===== config.mk =====
export PLATFORM = ihp-sg13g2
export DESIGN_NAME = cnt_timer_arbiter
export DESIGN_NICKNAME = d
export VERILOG_FILES = /design/src/rtl/cnt_timer_arb_pkg.sv /design/src/rtl/rr_pick.sv /design/src/rtl/cnt_timer_arbiter.sv
export SDC_FILE = /design/constraint.sdc
export NUM_CORES = 1
export LEC_CHECK = 0
export ABC_AREA = 0
export BUFFER_PORTS_ARGS = -buffer_cell sg13g2_buf_4
export CORE_MARGIN = 20
export CORE_UTILIZATION = 55
export DETAILED_ROUTE_END_ITERATION = 16
export PLACE_DENSITY = 0.85
export SYNTH_ARGS = -nofsm -noshare
export SYNTH_HDL_FRONTEND = slang
export SYNTH_SLANG_ARGS = --single-unit

===== constraint.sdc =====
create_clock -name clk -period 2 [get_ports clk]
set_input_delay 0.3 -clock clk [delete_from_list [all_inputs] [get_ports clk]]
set_output_delay 0.3 -clock clk [all_outputs]
set_load 0.05 [all_outputs]

===== src/rtl/cnt_timer_arb_pkg.sv =====
// Shared types and defaults for the counter-timer arbiter.
package cnt_timer_arb_pkg;

  localparam int unsigned N_REQ_DEFAULT = 4;
  localparam int unsigned WIDTH_DEFAULT = 8;

  typedef enum logic [1:0] {
    IDLE = 2'd0,
    RUN  = 2'd1,
    DONE = 2'd2
  } state_t;

  function automatic int unsigned idx_width(input int unsigned n);
    return (n > 1) ? $clog2(n) : 1;
  endfunction

endpackage


===== src/rtl/rr_pick.sv =====
// Combinational round-robin picker: first set req bit at or above ptr, wrapping.
module rr_pick
  import cnt_timer_arb_pkg::*;
#(
  parameter int unsigned N_REQ = N_REQ_DEFAULT,
  parameter int unsigned IDX_W = idx_width(N_REQ)
) (
  input  logic [N_REQ-1:0] req,
  input  logic [IDX_W-1:0] ptr,
  output logic [N_REQ-1:0] winner,
  output logic             valid
);

  logic [IDX_W-1:0] k;
  logic             found;

  always_comb begin
    winner = '0;
    found  = 1'b0;
    k      = '0;
    for (int unsigned i = 0; i < N_REQ; i++) begin
      k = IDX_W'((32'(ptr) + i) % N_REQ);
      if (!found && req[k]) begin
        winner[k] = 1'b1;
        found     = 1'b1;
      end
    end
  end

  assign valid = |req;

endmodule


===== src/rtl/cnt_timer_arbiter.sv =====
// Shared up-counter timer granted round-robin to N_REQ requesters;
// each grant counts 1..n and pulses done to the owner.
module cnt_timer_arbiter
  import cnt_timer_arb_pkg::*;
#(
  parameter int unsigned N_REQ = N_REQ_DEFAULT,
  parameter int unsigned WIDTH = WIDTH_DEFAULT
) (
  input  logic               clk,
  input  logic               reset,
  input  logic [N_REQ-1:0]   req,
  input  logic [N_REQ*WIDTH-1:0] n_count,
  output logic [N_REQ-1:0]   gnt,
  output logic [N_REQ-1:0]   done,
  output logic               busy,
  output logic [WIDTH-1:0]   q
);

  localparam int unsigned IDX_W = idx_width(N_REQ);

  state_t           state, state_n;
  logic [IDX_W-1:0] ptr, ptr_n, ptr_inc;
  logic [IDX_W-1:0] idx, idx_n, win_idx;
  logic [WIDTH-1:0] n_lat, n_n, win_n, q_n;
  logic [N_REQ-1:0] gnt_n, done_n, winner;
  logic             win_valid;

  rr_pick #(
    .N_REQ (N_REQ),
    .IDX_W (IDX_W)
  ) u_pick (
    .req    (req),
    .ptr    (ptr),
    .winner (winner),
    .valid  (win_valid)
  );

  assign ptr_inc = (idx == IDX_W'(N_REQ - 1)) ? '0 : idx + 1'b1;
  assign busy    = (state != IDLE);

  // gnt/done/q are computed here and registered below so the outputs are flop-driven.
  always_comb begin
    state_n = state;
    q_n     = q;
    gnt_n   = gnt;
    done_n  = '0;
    idx_n   = idx;
    n_n     = n_lat;
    ptr_n   = ptr;
    win_idx = '0;
    win_n   = '0;
    for (int unsigned i = 0; i < N_REQ; i++) begin
      if (winner[i]) begin
        win_idx = IDX_W'(i);
        win_n   = n_count[i*WIDTH +: WIDTH];
      end
    end
    case (state)
      IDLE: begin
        if (win_valid) begin
          idx_n = win_idx;
          n_n   = win_n;
          gnt_n = winner;
          if (win_n == '0) begin
            state_n = DONE;
            q_n     = '0;
            done_n  = winner;
          end else begin
            state_n = RUN;
            q_n     = WIDTH'(1);
          end
        end
      end
      RUN: begin
        if (!req[idx]) begin
          state_n = IDLE;
          q_n     = '0;
          gnt_n   = '0;
          ptr_n   = ptr_inc;
        end else if (q == n_lat) begin
          state_n = DONE;
          done_n  = gnt;
        end else begin
          q_n = q + 1'b1;
        end
      end
      DONE: begin
        state_n = IDLE;
        q_n     = '0;
        gnt_n   = '0;
        ptr_n   = ptr_inc;
      end
      default: begin
        state_n = IDLE;
        q_n     = '0;
        gnt_n   = '0;
      end
    endcase
  end

  always_ff @(posedge clk) begin
    if (reset) begin
      state <= IDLE;
      ptr   <= '0;
      q     <= '0;
      gnt   <= '0;
      done  <= '0;
      idx   <= '0;
      n_lat <= '0;
    end else begin
      state <= state_n;
      ptr   <= ptr_n;
      q     <= q_n;
      gnt   <= gnt_n;
      done  <= done_n;
      idx   <= idx_n;
      n_lat <= n_n;
    end
  end

endmodule


==> summary.json, run 1 <==
{
  "hold_path_class": {"value": "flop to flop"},
  "cts_setup_buffers": {"value": 0},
  "rsz0062_at_grt": {"value": "no"},
  "rows": {"value": 20},
  "final.setup.tns": {"value": 0, "unit": "ns"},
  "place_hpwl": {"value": 6400, "unit": "um"},
  "first_pass_iters": {"value": 4},
  "report.final.setup_viol": {"value": 0},
  "worst_ep_required_time": {"value": 2.08, "unit": "ns"},
  "synth_warnings": {"value": 1},
  "power.static_leakage": {"value": 116, "unit": "nW"},
  "cts-buffers-inserted": {"value": 9},
  "syn_inst": {"value": 239},
  "ys_top_cells_by_area": {"value": "sg13g2_dfrbpq_1 41%, sg13g2_xor2_1 6.5%, sg13g2_a221oi_1 5.6%"},
  "ys_seq_elements": {"value": 30},
  "die_width": {"value": 121, "unit": "um"},
  "max_freq": {"value": 589, "unit": "MHz"},
  "r2r_cells": {"value": 8},
  "powerDensity": {"value": 440, "unit": "nW/um2"},
  "number_of_drc_markers_in_iteration_0": {"value": 88},
  "mappedNetlistArea": {"value": 3600, "unit": "um2"},
  "deepest_level_of_the_cts_h_tree": {"value": 3},
  "drive_gt1_frac": {"value": 0.215},
  "period_needed": {"value": 1.70, "unit": "ns"},
  "grt_first_pass_wirelength": {"value": 11800, "unit": "um"},
  "nets": {"value": 373},
  "drtAntennaViolNets": {"value": 0},
  "initial_utilization": {"value": 0.590},
  "syn_to_final_growth": {"value": 29.8, "unit": "%"},
  "cts.clk_slew.worst_paths": {"value": 0.04, "unit": "ns"},
  "reg2reg_setup_slack": {"value": 0.30, "unit": "ns"},
  "crit_path_max_fanout": {"value": 8},
  "placement.io_buffers": {"value": 54},
  "worstSetupStartpoint": {"value": "ptr[1]"},
  "synth_area_per_cell": {"value": 15.1, "unit": "um2"},
  "post_cts_hold_buffer_count": {"value": 0},
  "worst-endpoint-arrival": {"value": 1.78, "unit": "ns"},
  "timing.critical_path.from_type": {"value": "flop"},
  "clock_tree.root_cell": {"value": "sg13g2_buf_4"},
  "core": {"value": 6100, "unit": "um2"},
  "max-cap-violations": {"value": 0},
  "timing.setup.critical_path_class": {"value": "flop to flop"},
  "cp-endpoint": {"value": "done[1]"},
  "finalMaxSlewViolations": {"value": 0},
  "fin_worst_skew": {"value": 0.00674, "unit": "ns"},
  "power.total": {"value": 2.05, "unit": "mW"},
  "clock_tree.buffer_depth": {"value": 2},
  "routed_via_density": {"value": 5.72},
  "place_congestion": {"value": 0.542},
  "tapCellCount": {"value": 0},
  "final-hold-violation-count": {"value": 0},
  "clock_tree_from_tritoncts": {"value": "done"},
  "floorplan.die.height": {"value": 121, "unit": "um"},
  "max-vdd-ir-drop": {"value": 4360, "unit": "uV"},
  "dominantRegCellSynth": {"value": "sg13g2_dfrbpq_1"},
  "synth_top_area_cell": {"value": "sg13g2_dfrbpq_1"},
  "end_kind": {"value": "flop"},
  "clock-sinks": {"value": 30},
  "worst_r2r_startpoint": {"value": "ptr[1]"},
  "first_global_vias": {"value": 1894},
  "grt_antenna_before_repair": {"value": 0},
  "globalRoute.totalOverflow": {"value": 0},
  "finalWirelength": {"value": 7760, "unit": "um"},
  "post_cts_resize_count": {"value": 0},
  "insertedDiodeCount": {"value": 0},
  "boundaryPins": {"value": 55},
  "most_common_cell_in_the_synthesized_netlist": {"value": "sg13g2_dfrbpq_1"},
  "netlist_top_cells_count": {"value": "30 x sg13g2_dfrbpq_1, 27 x sg13g2_nand2_1, 22 x sg13g2_nor2_1"},
  "max_fanout_violation_count": {"value": 0},
  "clock_latency_on_the_worst_skew_pair": {"value": 0.22, "unit": "ns"},
  "worst-slew-pin-transition": {"value": 0.422, "unit": "ns"},
  "area_share_of_the_largest_cell_type_after_synthesis": {"value": 0.409},
  "dieArea": {"value": 14600, "unit": "um2"},
  "finalCritPeriodShare": {"value": 0.849},
  "remaining_drc_errors": {"value": 0},
  "vias": {"value": 1917},
  "grt_start_max_net_pins": {"value": 9},
  "r2r_end": {"value": "done[1]"},
  "ys_seq_area_frac": {"value": 0.409},
  "headroom_to_the_max_slew_limit": {"value": 0.832},
  "drt-wirelength-per-cell": {"value": 23.2, "unit": "um"},
  "synthDistinctLibCells": {"value": 33},
  "grt_usage": {"value": 0.0752},
  "status": {"value": "finished, final reports clean"}
}
==> critical path, cell delays in order (launching register included) <==
cell	delay, ns
sg13g2_dfrbpq_1	0.26
sg13g2_a21o_1	0.14
sg13g2_a221oi_1	0.19
sg13g2_buf_1	0.14
sg13g2_nand2_1	0.06
sg13g2_nand3_1	0.12
sg13g2_nor4_2	0.23
sg13g2_nand4_1	0.28
sg13g2_o21ai_1	0.15
==> state kept, by name, summed over array words and instances, names as in the netlist <==
name and cells:
state 2, n_lat 8, idx 2, q 8, ptr 2, done 4, gnt 4
==> logic make-up after synthesis <==
| logic type | after synthesis | synth area share |
|---|---|---|
| buffers and inverters | 22 | 0.0656 |
| other | 1 | 0.00202 |
| flip-flops | 30 | 0.409 |
| XOR/XNOR | 16 | 0.0646 |
| multiplexers | 1 | 0.0106 |
| AO/OA/AOI/OAI | 66 | 0.197 |
| AND/OR/NAND/NOR | 103 | 0.252 |
==> where the power goes <==
part / internal, mW / switching, mW
registers: 0.971 / 0.0678
clock network: 0.167 / 0.141
logic: 0.288 / 0.418
total: 1.43 / 0.627
==> layout make-up <==
| class | instances | area (um2) |
|---|---|---|
| Fill cell | 297 | 1430 |
| Multi-Input combinational cell | 186 | 1890 |
| Tie cell | 30 | 218 |
| Clock buffer | 9 | 131 |
| Sequential cell | 30 | 1470 |
| Timing Repair Buffer | 67 | 896 |
| Inverter | 11 | 59.9 |
| Clock inverter | 2 | 10.9 |
==> through the flow <==
stage               worst slack (ns)  hold slack (ns)  area, um2  instances   util
floorplan                      0.512            0.289       3810        268      -
global placement               0.209            0.294       4530        324  0.743
detailed placement             0.164            0.300       4530        324  0.743
CTS                            0.309            0.292       4670        335  0.766
global route                   0.157            0.301       4670        335  0.766
finish                         0.303            0.302       4670        335  0.766
==> cells in the final DEF, fill, tap and decap left out <==
cell type / synthesis / final
sg13g2_dfrbpq_1: 30 / 30
sg13g2_buf_4: 1 / 63
sg13g2_buf_1: 5 / 11
sg13g2_nand4_1: 4 / 4
sg13g2_a21o_1: 2 / 2
sg13g2_xor2_1: 16 / 16
sg13g2_nand3_1: 7 / 7
sg13g2_buf_2: 1 / 1
sg13g2_inv_1: 11 / 13
sg13g2_nor2b_1: 5 / 5
sg13g2_and3_2: 1 / 1
sg13g2_nor4_2: 1 / 1
sg13g2_nand2_1: 27 / 27
sg13g2_a21oi_2: 2 / 2
sg13g2_nand3b_1: 3 / 3
sg13g2_nor2_1: 22 / 22
sg13g2_nor4_1: 3 / 3
sg13g2_a21oi_1: 21 / 21
sg13g2_or2_2: 2 / 2
sg13g2_a22oi_1: 8 / 8
sg13g2_nor3_1: 4 / 4
sg13g2_tiehi: 1 / 30
sg13g2_or2_1: 3 / 3
sg13g2_a221oi_1: 14 / 14
sg13g2_mux4_1: 1 / 1
sg13g2_nand2b_1: 6 / 6
sg13g2_and4_1: 2 / 2
sg13g2_buf_8: 3 / 1
sg13g2_nor2b_2: 1 / 1
sg13g2_and3_1: 1 / 1
sg13g2_o21ai_1: 19 / 19
sg13g2_and2_1: 11 / 11
==> layer usage <==
metal,wire [um],global-route usage,up-vias
Metal1,-,-,1035
Metal2,4400,0.200,837
Metal3,3180,0.112,45
Metal4,176,0,0
Metal5,0,0,-
==> worst min path at each step <==
stage	cells past startpoint	from	slack [ns]	endpoint
floorplan	2	n_lat[0]	0.29	n_lat[0]
global placement	2	gnt[1]	0.29	done[1]
detailed placement	2	gnt[1]	0.30	done[1]
CTS	3	n_count[5]	0.29	n_lat[5]
global route	3	n_count[3]	0.30	n_lat[3]
finish	2	gnt[2]	0.30	done[2]
(Power assumes the default switching activity.)
==> run 2: changes to the inputs <==
- clock period: 2 -> 1.8 ns (I/O delays scaled with it)
==> run 2 against run 1 <==
Against the previous run:
- non-clock buffer count increased by 4
- global-route usage about the same
- final cell count increased by 1.2%
- wire length decreased by 2.9%
- register-to-register slack got worse by 0.12 ns
- clock skew decreased by 0.0036 ns
- clock power increased by 8.4%
- die area unchanged
- largest cell class unchanged
==> summary.json, run 2 (same netlist as run 1, synthesis figures left out) <==
{
  "status": {"value": "finished, final reports clean", "change": "unchanged"},
  "deepest_level_of_the_cts_h_tree": {"value": 3, "change": "unchanged"},
  "cts.clk_slew.worst_paths": {"value": 0.04, "unit": "ns", "change": "about the same"},
  "max_fanout_violation_count": {"value": 0, "change": "unchanged"},
  "power.total": {"value": 2.25, "unit": "mW", "change": "was 2.05 mW"},
  "place_congestion": {"value": 0.535, "change": "was 0.542"},
  "p_comb_frac": {"value": 0.342, "change": "was 0.344"},
  "period_needed": {"value": 1.62, "unit": "ns", "change": "was 1.70 ns"},
  "clock-sinks": {"value": 30, "change": "unchanged"},
  "floorplan.die.height": {"value": 121, "unit": "um", "change": "unchanged"},
  "drtAntennaViolNets": {"value": 0, "change": "unchanged"},
  "layout_common_cells": {"value": "64 x sg13g2_buf_4, 30 x sg13g2_dfrbpq_1, 30 x sg13g2_tiehi", "change": "was 63 x sg13g2_buf_4, 30 x sg13g2_dfrbpq_1, 30 x sg13g2_tiehi"},
  "headroom_to_the_max_slew_limit": {"value": 0.858, "change": "was 0.832"},
  "timing.critical_path.cells": {"value": "a21o_1 > a221oi_1 > buf_2 > nand2_1 > nand3_1 > nor4_2 > nand4_1 > buf_4 > o21ai_1", "change": "was a21o_1 > a221oi_1 > buf_1 > nand2_1 > nand3_1 > nor4_2 > nand4_1 > o21ai_1"},
  "reg2reg_setup_slack": {"value": 0.18, "unit": "ns", "change": "was 0.30 ns"},
  "boundaryPins": {"value": 55, "change": "unchanged"},
  "crit_path_max_fanout": {"value": 8, "change": "unchanged"},
  "r2r_cells": {"value": 9, "change": "was 8"},
  "clock_tree_from_tritoncts": {"value": "done", "change": "unchanged"},
  "finalWirelength": {"value": 7540, "unit": "um", "change": "was 7760 um"},
  "crit_path_max_delay_cell_type": {"value": "sg13g2_dfrbpq_1", "change": "was sg13g2_nand4_1"},
  "globalRoute.totalOverflow": {"value": 0, "change": "unchanged"},
  "sw_power": {"value": 679, "unit": "uW", "change": "was 627 uW"},
  "nets": {"value": 377, "change": "was 373"},
  "end_point_of_the_most_critical_hold_path": {"value": "gnt[3]", "change": "was done[2]"},
  "fin_worst_skew": {"value": 0.00312, "unit": "ns", "change": "was 0.00674 ns"},
  "max-cap-violations": {"value": 0, "change": "unchanged"},
  "place_ws": {"value": -0.00261, "unit": "ns", "change": "was 0.164 ns"},
  "core": {"value": 6100, "unit": "um2", "change": "unchanged"},
  "cts-buffers-inserted": {"value": 9, "change": "unchanged"},
  "route.metal3.wl": {"value": 3140, "unit": "um", "change": "was 3180 um"},
  "r2r_end": {"value": "state[1]", "change": "was done[1]"},
  "worst_ep_required_time": {"value": 1.88, "unit": "ns", "change": "was 2.08 ns"},
  "vias": {"value": 1936, "change": "was 1917"},
  "biggestRegsByFlops": {"value": "n_lat x8, q x8", "change": "unchanged"},
  "clock_tree.root_cell": {"value": "sg13g2_buf_4", "change": "unchanged"},
  "insertedDiodeCount": {"value": 0, "change": "unchanged"},
  "place_hpwl": {"value": 6380, "unit": "um", "change": "was 6400 um"},
  "routed_via_density": {"value": 5.71, "change": "was 5.72"},
  "powerDensity": {"value": 481, "unit": "nW/um2", "change": "was 440 nW/um2"},
  "final.setup.tns": {"value": 0, "unit": "ns", "change": "unchanged"},
  "first_global_vias": {"value": 1949, "change": "was 1894"},
  "power.static_leakage": {"value": 120, "unit": "nW", "change": "was 116 nW"},
  "dpl_cell_area": {"value": 4540, "unit": "um2", "change": "was 4530 um2"},
  "end_kind": {"value": "flop", "change": "unchanged"},
  "rows": {"value": 20, "change": "unchanged"},
  "tapCellCount": {"value": 0, "change": "unchanged"},
  "layout_commonest_cell": {"value": "sg13g2_buf_4", "change": "unchanged"},
  "report.final.setup_viol": {"value": 0, "change": "unchanged"},
  "worst_r2r_startpoint": {"value": "ptr[1]", "change": "unchanged"},
  "grt_usage": {"value": 0.0751, "change": "was 0.0752"},
  "dieArea": {"value": 14600, "unit": "um2", "change": "unchanged"},
  "grt_first_pass_wirelength": {"value": 12000, "unit": "um", "change": "was 11800 um"},
  "crit_path_max_incr_delay": {"value": 0.26, "unit": "ns", "change": "was 0.28 ns"},
  "timing.hold.worst.start": {"value": "reset", "change": "was gnt[2]"},
  "first_pass_iters": {"value": 4, "change": "unchanged"},
  "grt_start_max_net_pins": {"value": 9, "change": "unchanged"},
  "placement.io_buffers": {"value": 54, "change": "unchanged"},
  "worst-slew-pin-transition": {"value": 0.356, "unit": "ns", "change": "was 0.422 ns"},
  "final_worst_path_setup_slack": {"value": 0.178, "unit": "ns", "change": "was 0.303 ns"},
  "timing.hold.worst_path_depth": {"value": 2, "change": "unchanged"},
  "grt_antenna_before_repair": {"value": 0, "change": "unchanged"},
  "finalMaxSlewViolations": {"value": 0, "change": "unchanged"},
  "drive_gt1_frac": {"value": 0.215, "change": "about the same"},
  "clock_latency_on_the_worst_skew_pair": {"value": 0.22, "unit": "ns", "change": "about the same"},
  "syn_to_final_growth": {"value": 30.4, "unit": "%", "change": "was 29.8%"},
  "remaining_drc_errors": {"value": 0, "change": "unchanged"},
  "timing.critical_path.from_type": {"value": "flop", "change": "unchanged"},
  "rsz0062_at_grt": {"value": "no", "change": "unchanged"},
  "timing.setup.critical_path_class": {"value": "flop to flop", "change": "unchanged"},
  "final-hold-violation-count": {"value": 0, "change": "unchanged"},
  "worst_hold_slack": {"value": 0.197, "unit": "ns", "change": "was 0.302 ns"},
  "initial_utilization": {"value": 0.590, "change": "unchanged"},
  "wl_metal4": {"value": 151, "unit": "um", "change": "was 176 um"},
  "swShare": {"value": 0.301, "change": "was 0.305"},
  "finalCritPeriodShare": {"value": 0.901, "change": "was 0.849"},
  "max-vdd-ir-drop": {"value": 8610, "unit": "uV", "change": "was 4360 uV"},
  "hold_path_class": {"value": "input port to flop", "change": "was flop to flop"},
  "layout.cell_area.non_filler": {"value": 4690, "unit": "um2", "change": "was 4670 um2"},
  "clock_tree.buffer_depth": {"value": 2, "change": "unchanged"},
  "power.share.clock": {"value": 0.148, "change": "was 0.150"},
  "die_width": {"value": 121, "unit": "um", "change": "unchanged"},
  "max_freq": {"value": 616, "unit": "MHz", "change": "was 589 MHz"},
  "drt-wirelength-per-cell": {"value": 22.2, "unit": "um", "change": "was 23.2 um"},
  "power.internal": {"value": 1.58, "unit": "mW", "change": "was 1.43 mW"},
  "number_of_drc_markers_in_iteration_0": {"value": 158, "change": "was 88"},
  "proportion_of_power_drawn_by_flip_flops_and_latches": {"value": 0.510, "change": "was 0.506"},
  "worst-endpoint-arrival": {"value": 1.70, "unit": "ns", "change": "was 1.78 ns"},
  "metal2_length": {"value": 4250, "unit": "um", "change": "was 4400 um"}
}
## run 2: cell count changes in the layout (fill, tap and decap cells not counted), sizes merged
cell  change
buf       +4
## run 2: metal layers
metal	global-route usage	share of wire	vias to the layer above
Metal3	0.113	0.42	38
Metal1	-	-	1045
Metal2	0.198	0.56	853
Metal5	0	0	-
Metal4	0	0.020	0
## run 2: worst max path at each step
stage | startpoint | to | cells past startpoint | slack [ns]
after floorplan | req[0] | done[1] | 9 | 0.34
after global placement | req[2] | done[2] | 9 | 0.07
after detailed placement | req[2] | state[1] | 9 | -0.003
after CTS | ptr[1] | state[1] | 8 | 0.1
after global routing | ptr[1] | state[1] | 9 | 0.07
final | ptr[1] | state[1] | 9 | 0.18
## run 2: cell type report
cell class	count	area, um2
Multi-Input combinational cell	186	1890
Sequential cell	30	1470
Fill cell	267	1400
Timing Repair Buffer	71	918
Tie cell	30	218
Clock buffer	9	131
Inverter	11	59.9
Clock inverter	2	10.9
## run 2: timing repair
item,CTS,global route
hold buffers,0,0
gates resized for setup,0,0
setup endpoints to repair,0,4
setup buffers,0,1
## run 2: critical path, delay by kind of cell, from the launching register on
family | cells | cell delay [ns]
AO/OA/AOI/OAI | 3 | 0.40
AND/OR/NAND/NOR | 4 | 0.54
buffers and inverters | 2 | 0.29
flip-flops | 1 | 0.26
## run 2: power groups by stage
stage               registers [mW]  logic (mW)  clock network [mW]
floorplan                     1.19       0.512                   0
global placement              1.16       0.740                   0
detailed placement            1.16       0.755                   0
CTS                           1.15       0.758               0.341
global route                  1.16       0.847               0.372
finish                        1.15       0.771               0.334
## run 2: per-stage QoR
| stage | std cells | utilization |
|---|---|---|
| 4_1_cts | 338 | 0.767 |
| 6_report | 339 | 0.770 |
| 3_3_place_gp | 327 | 0.744 |
| 5_1_grt | 339 | 0.770 |
| 3_5_place_dp | 327 | 0.744 |
| 2_1_floorplan | 268 | - |
==> run 3: changes to the inputs <==
- clock period: 1.8 -> 1.6 ns (I/O delays scaled with it)
==> run 3 against run 2 <==
Against the previous run:
- flip-flop and latch count did not move
- critical path depth stayed put
- count of clock-buffer cells in the layout stayed put
- final cell count grew 4.7%
- combinational power is 21% higher
- via count grew 5.2%
- sequential power increased by 13%
- core utilization increased by 2.1 points
- non-clock buffer count up 16
- worst hold slack better by 0.053 ns
==> summary.json, run 3 (same netlist as run 1, synthesis figures left out) <==
{
  "first_global_vias": {"value": 2008, "change": "was 1949"},
  "drt-wirelength-per-cell": {"value": 22.6, "unit": "um", "change": "was 22.2 um"},
  "nets": {"value": 393, "change": "was 377"},
  "r2r_cells": {"value": 9, "change": "unchanged"},
  "post_cts_hold_buffer_count": {"value": 0, "change": "unchanged"},
  "initial_utilization": {"value": 0.590, "change": "unchanged"},
  "power.total": {"value": 2.61, "unit": "mW", "change": "was 2.25 mW"},
  "routed_via_density": {"value": 5.74, "change": "was 5.71"},
  "end_kind": {"value": "flop", "change": "unchanged"},
  "clock_tree_from_tritoncts": {"value": "done", "change": "unchanged"},
  "clock_latency_on_the_worst_skew_pair": {"value": 0.22, "unit": "ns", "change": "about the same"},
  "grt_usage": {"value": 0.0804, "change": "was 0.0751"},
  "finalWirelength": {"value": 8030, "unit": "um", "change": "was 7540 um"},
  "fillerInstances": {"value": 296, "change": "was 267"},
  "worst-endpoint-arrival": {"value": 1.59, "unit": "ns", "change": "was 1.70 ns"},
  "timing.hold.worst.start": {"value": "reset", "change": "unchanged"},
  "max_freq": {"value": 666, "unit": "MHz", "change": "was 616 MHz"},
  "remaining_drc_errors": {"value": 0, "change": "unchanged"},
  "first_pass_iters": {"value": 4, "change": "unchanged"},
  "place_congestion": {"value": 0.536, "change": "was 0.535"},
  "timing.setup.critical_path_class": {"value": "flop to flop", "change": "unchanged"},
  "status": {"value": "finished, final reports clean", "change": "unchanged"},
  "grt_first_pass_wirelength": {"value": 12700, "unit": "um", "change": "was 12000 um"},
  "powerDensity": {"value": 541, "unit": "nW/um2", "change": "was 481 nW/um2"},
  "max_fanout_violation_count": {"value": 0, "change": "unchanged"},
  "clock_tree.buffer_depth": {"value": 2, "change": "unchanged"},
  "clock-sinks": {"value": 30, "change": "unchanged"},
  "worst_ep_required_time": {"value": 1.69, "unit": "ns", "change": "was 1.88 ns"},
  "reg2reg_setup_slack": {"value": 0.1, "unit": "ns", "change": "was 0.18 ns"},
  "grt_start_max_net_pins": {"value": 9, "change": "unchanged"},
  "die_width": {"value": 121, "unit": "um", "change": "unchanged"},
  "worst_hold_slack": {"value": 0.251, "unit": "ns", "change": "was 0.197 ns"},
  "placement.io_buffers": {"value": 54, "change": "unchanged"},
  "layout.cell_area.non_filler": {"value": 4820, "unit": "um2", "change": "was 4690 um2"},
  "deepest_level_of_the_cts_h_tree": {"value": 3, "change": "unchanged"},
  "crit_path_max_fanout": {"value": 8, "change": "unchanged"},
  "tapCellCount": {"value": 0, "change": "unchanged"},
  "cts.clk_slew.worst_paths": {"value": 0.04, "unit": "ns", "change": "about the same"},
  "core": {"value": 6100, "unit": "um2", "change": "unchanged"},
  "layout_common_cells": {"value": "63 x sg13g2_buf_4, 30 x sg13g2_tiehi, 30 x sg13g2_buf_1", "change": "was 64 x sg13g2_buf_4, 30 x sg13g2_dfrbpq_1, 30 x sg13g2_tiehi"},
  "grt_antenna_before_repair": {"value": 0, "change": "unchanged"},
  "syn_to_final_growth": {"value": 33.9, "unit": "%", "change": "was 30.4%"},
  "crit_path_max_delay_cell_type": {"value": "sg13g2_dfrbpq_2", "change": "was sg13g2_dfrbpq_1"},
  "finalMaxSlewViolations": {"value": 0, "change": "unchanged"},
  "floorplan.die.height": {"value": 121, "unit": "um", "change": "unchanged"},
  "rows": {"value": 20, "change": "unchanged"},
  "period_needed": {"value": 1.50, "unit": "ns", "change": "was 1.62 ns"},
  "finalCritPeriodShare": {"value": 0.939, "change": "was 0.901"},
  "insertedDiodeCount": {"value": 0, "change": "unchanged"},
  "worst-path-stages": {"value": 9, "change": "unchanged"},
  "timing.hold.worst_path_depth": {"value": 3, "change": "was 2"},
  "vias": {"value": 2037, "change": "was 1936"},
  "critical_path.most_common_cell": {"value": "sg13g2_nand4_1"},
  "r2r_end": {"value": "done[2]", "change": "was state[1]"},
  "boundaryPins": {"value": 55, "change": "unchanged"},
  "fin_worst_skew": {"value": 0.00441, "unit": "ns", "change": "was 0.00312 ns"},
  "place_hpwl": {"value": 6520, "unit": "um", "change": "was 6380 um"},
  "biggestRegsByFlops": {"value": "n_lat x8, q x8", "change": "unchanged"},
  "cts-buffers-inserted": {"value": 9, "change": "unchanged"},
  "path_delay_family": {"value": "compound AO/OA/AOI/OAI gates", "change": "was simple AND/OR/NAND/NOR gates"},
  "drive_gt1_frac": {"value": 0.208, "change": "was 0.215"},
  "cp.buffers_inverters": {"value": 2, "change": "unchanged"},
  "dpl_cell_area": {"value": 4610, "unit": "um2", "change": "was 4540 um2"},
  "hold_path_class": {"value": "input port to flop", "change": "unchanged"},
  "clock_tree.root_cell": {"value": "sg13g2_buf_4", "change": "unchanged"},
  "dieArea": {"value": 14600, "unit": "um2", "change": "unchanged"},
  "crit_path_max_incr_delay": {"value": 0.23, "unit": "ns", "change": "was 0.26 ns"},
  "power.static_leakage": {"value": 107, "unit": "nW", "change": "was 120 nW"},
  "report.final.setup_viol": {"value": 0, "change": "unchanged"},
  "number_of_drc_markers_in_iteration_0": {"value": 143, "change": "was 158"},
  "drtAntennaViolNets": {"value": 0, "change": "unchanged"},
  "max-vdd-ir-drop": {"value": 4400, "unit": "uV", "change": "was 8610 uV"},
  "end_point_of_the_most_critical_hold_path": {"value": "done[0]", "change": "was gnt[3]"},
  "globalRoute.totalOverflow": {"value": 0, "change": "unchanged"},
  "max-cap-violations": {"value": 0, "change": "unchanged"},
  "layout_commonest_cell": {"value": "sg13g2_buf_4", "change": "unchanged"},
  "timing.critical_path.from_type": {"value": "flop", "change": "unchanged"},
  "timing.critical_path.cells": {"value": "a21o_1 > a221oi_1 > buf_1 > a22oi_1 > nand4_1 > nor4_2 > nand4_1 > buf_2 > o21ai_1", "change": "was a21o_1 > a221oi_1 > buf_2 > nand2_1 > nand3_1 > nor4_2 > nand4_1 > buf_4 > o21ai_1"},
  "final-hold-violation-count": {"value": 0, "change": "unchanged"},
  "headroom_to_the_max_slew_limit": {"value": 0.878, "change": "was 0.858"},
  "final.setup.tns": {"value": 0, "unit": "ns", "change": "unchanged"},
  "worst_r2r_startpoint": {"value": "ptr[1]", "change": "unchanged"},
  "worst-slew-pin-transition": {"value": 0.307, "unit": "ns", "change": "was 0.356 ns"}
}
==> run 3: cell count changes in the layout (fill, tap and decap cells not counted), sizes merged <==
cell  before  now
buf       80   96
==> run 3: cell type report <==
type / count / area, um2 / area share
multi-input combinational: 186 / 1890 / 0.391
sequential: 30 / 1470 / 0.305
timing repair buffer: 87 / 1040 / 0.216
tie: 30 / 218 / 0.0452
clock buffer: 9 / 131 / 0.0271
inverter: 11 / 59.9 / 0.0124
clock inverter: 2 / 10.9 / 0.00226
==> run 3: tightest hold or removal path, stage by stage <==
cell and delay (ns):
sg13g2_buf_4 0.08, sg13g2_nor2_1 0.04, sg13g2_nor2b_1 0.07
==> run 3: how the worst max path moves through the flow <==
stage / startpoint / to / slack (ns)
CTS: ptr[1] / done[2] / 0.03
global route: ptr[1] / done[2] / -0.002
global placement: req[0] / done[1] / 0.03
floorplan: req[0] / done[1] / 0.17
finish: ptr[1] / done[2] / 0.1
detailed placement: req[0] / done[2] / -0.02
==> run 3: repair_timing <==
action                                  4_1_cts  5_1_grt
gates resized for setup                       0        2
setup buffers                                 0        6
endpoints found under the setup margin        0        6
==> run 3: report_power, final <==
part           switching [mW]  total, mW  internal [mW]
Clock                   0.171      0.379          0.209
Sequential             0.0833       1.30           1.22
Combinational           0.540      0.931          0.391
==> run 3: routing by layer <==
layer	routed length, um	part of all wire	global-route usage	up-vias
Metal5	0	0	0	-
Metal1	-	-	-	1080
Metal3	3260	0.41	0.116	67
Metal4	327	0.041	0.00298	0
Metal2	4450	0.55	0.216	890
==> run 3: per-stage QoR <==
step | setup WS (ns) | utilization | std cells
after detailed placement | -0.0206 | 0.757 | 338
after CTS | 0.0339 | 0.780 | 349
after global routing | -0.00194 | 0.790 | 355
final | 0.0979 | 0.790 | 355
after floorplan | 0.172 | - | 268
after global placement | 0.0344 | 0.757 | 338
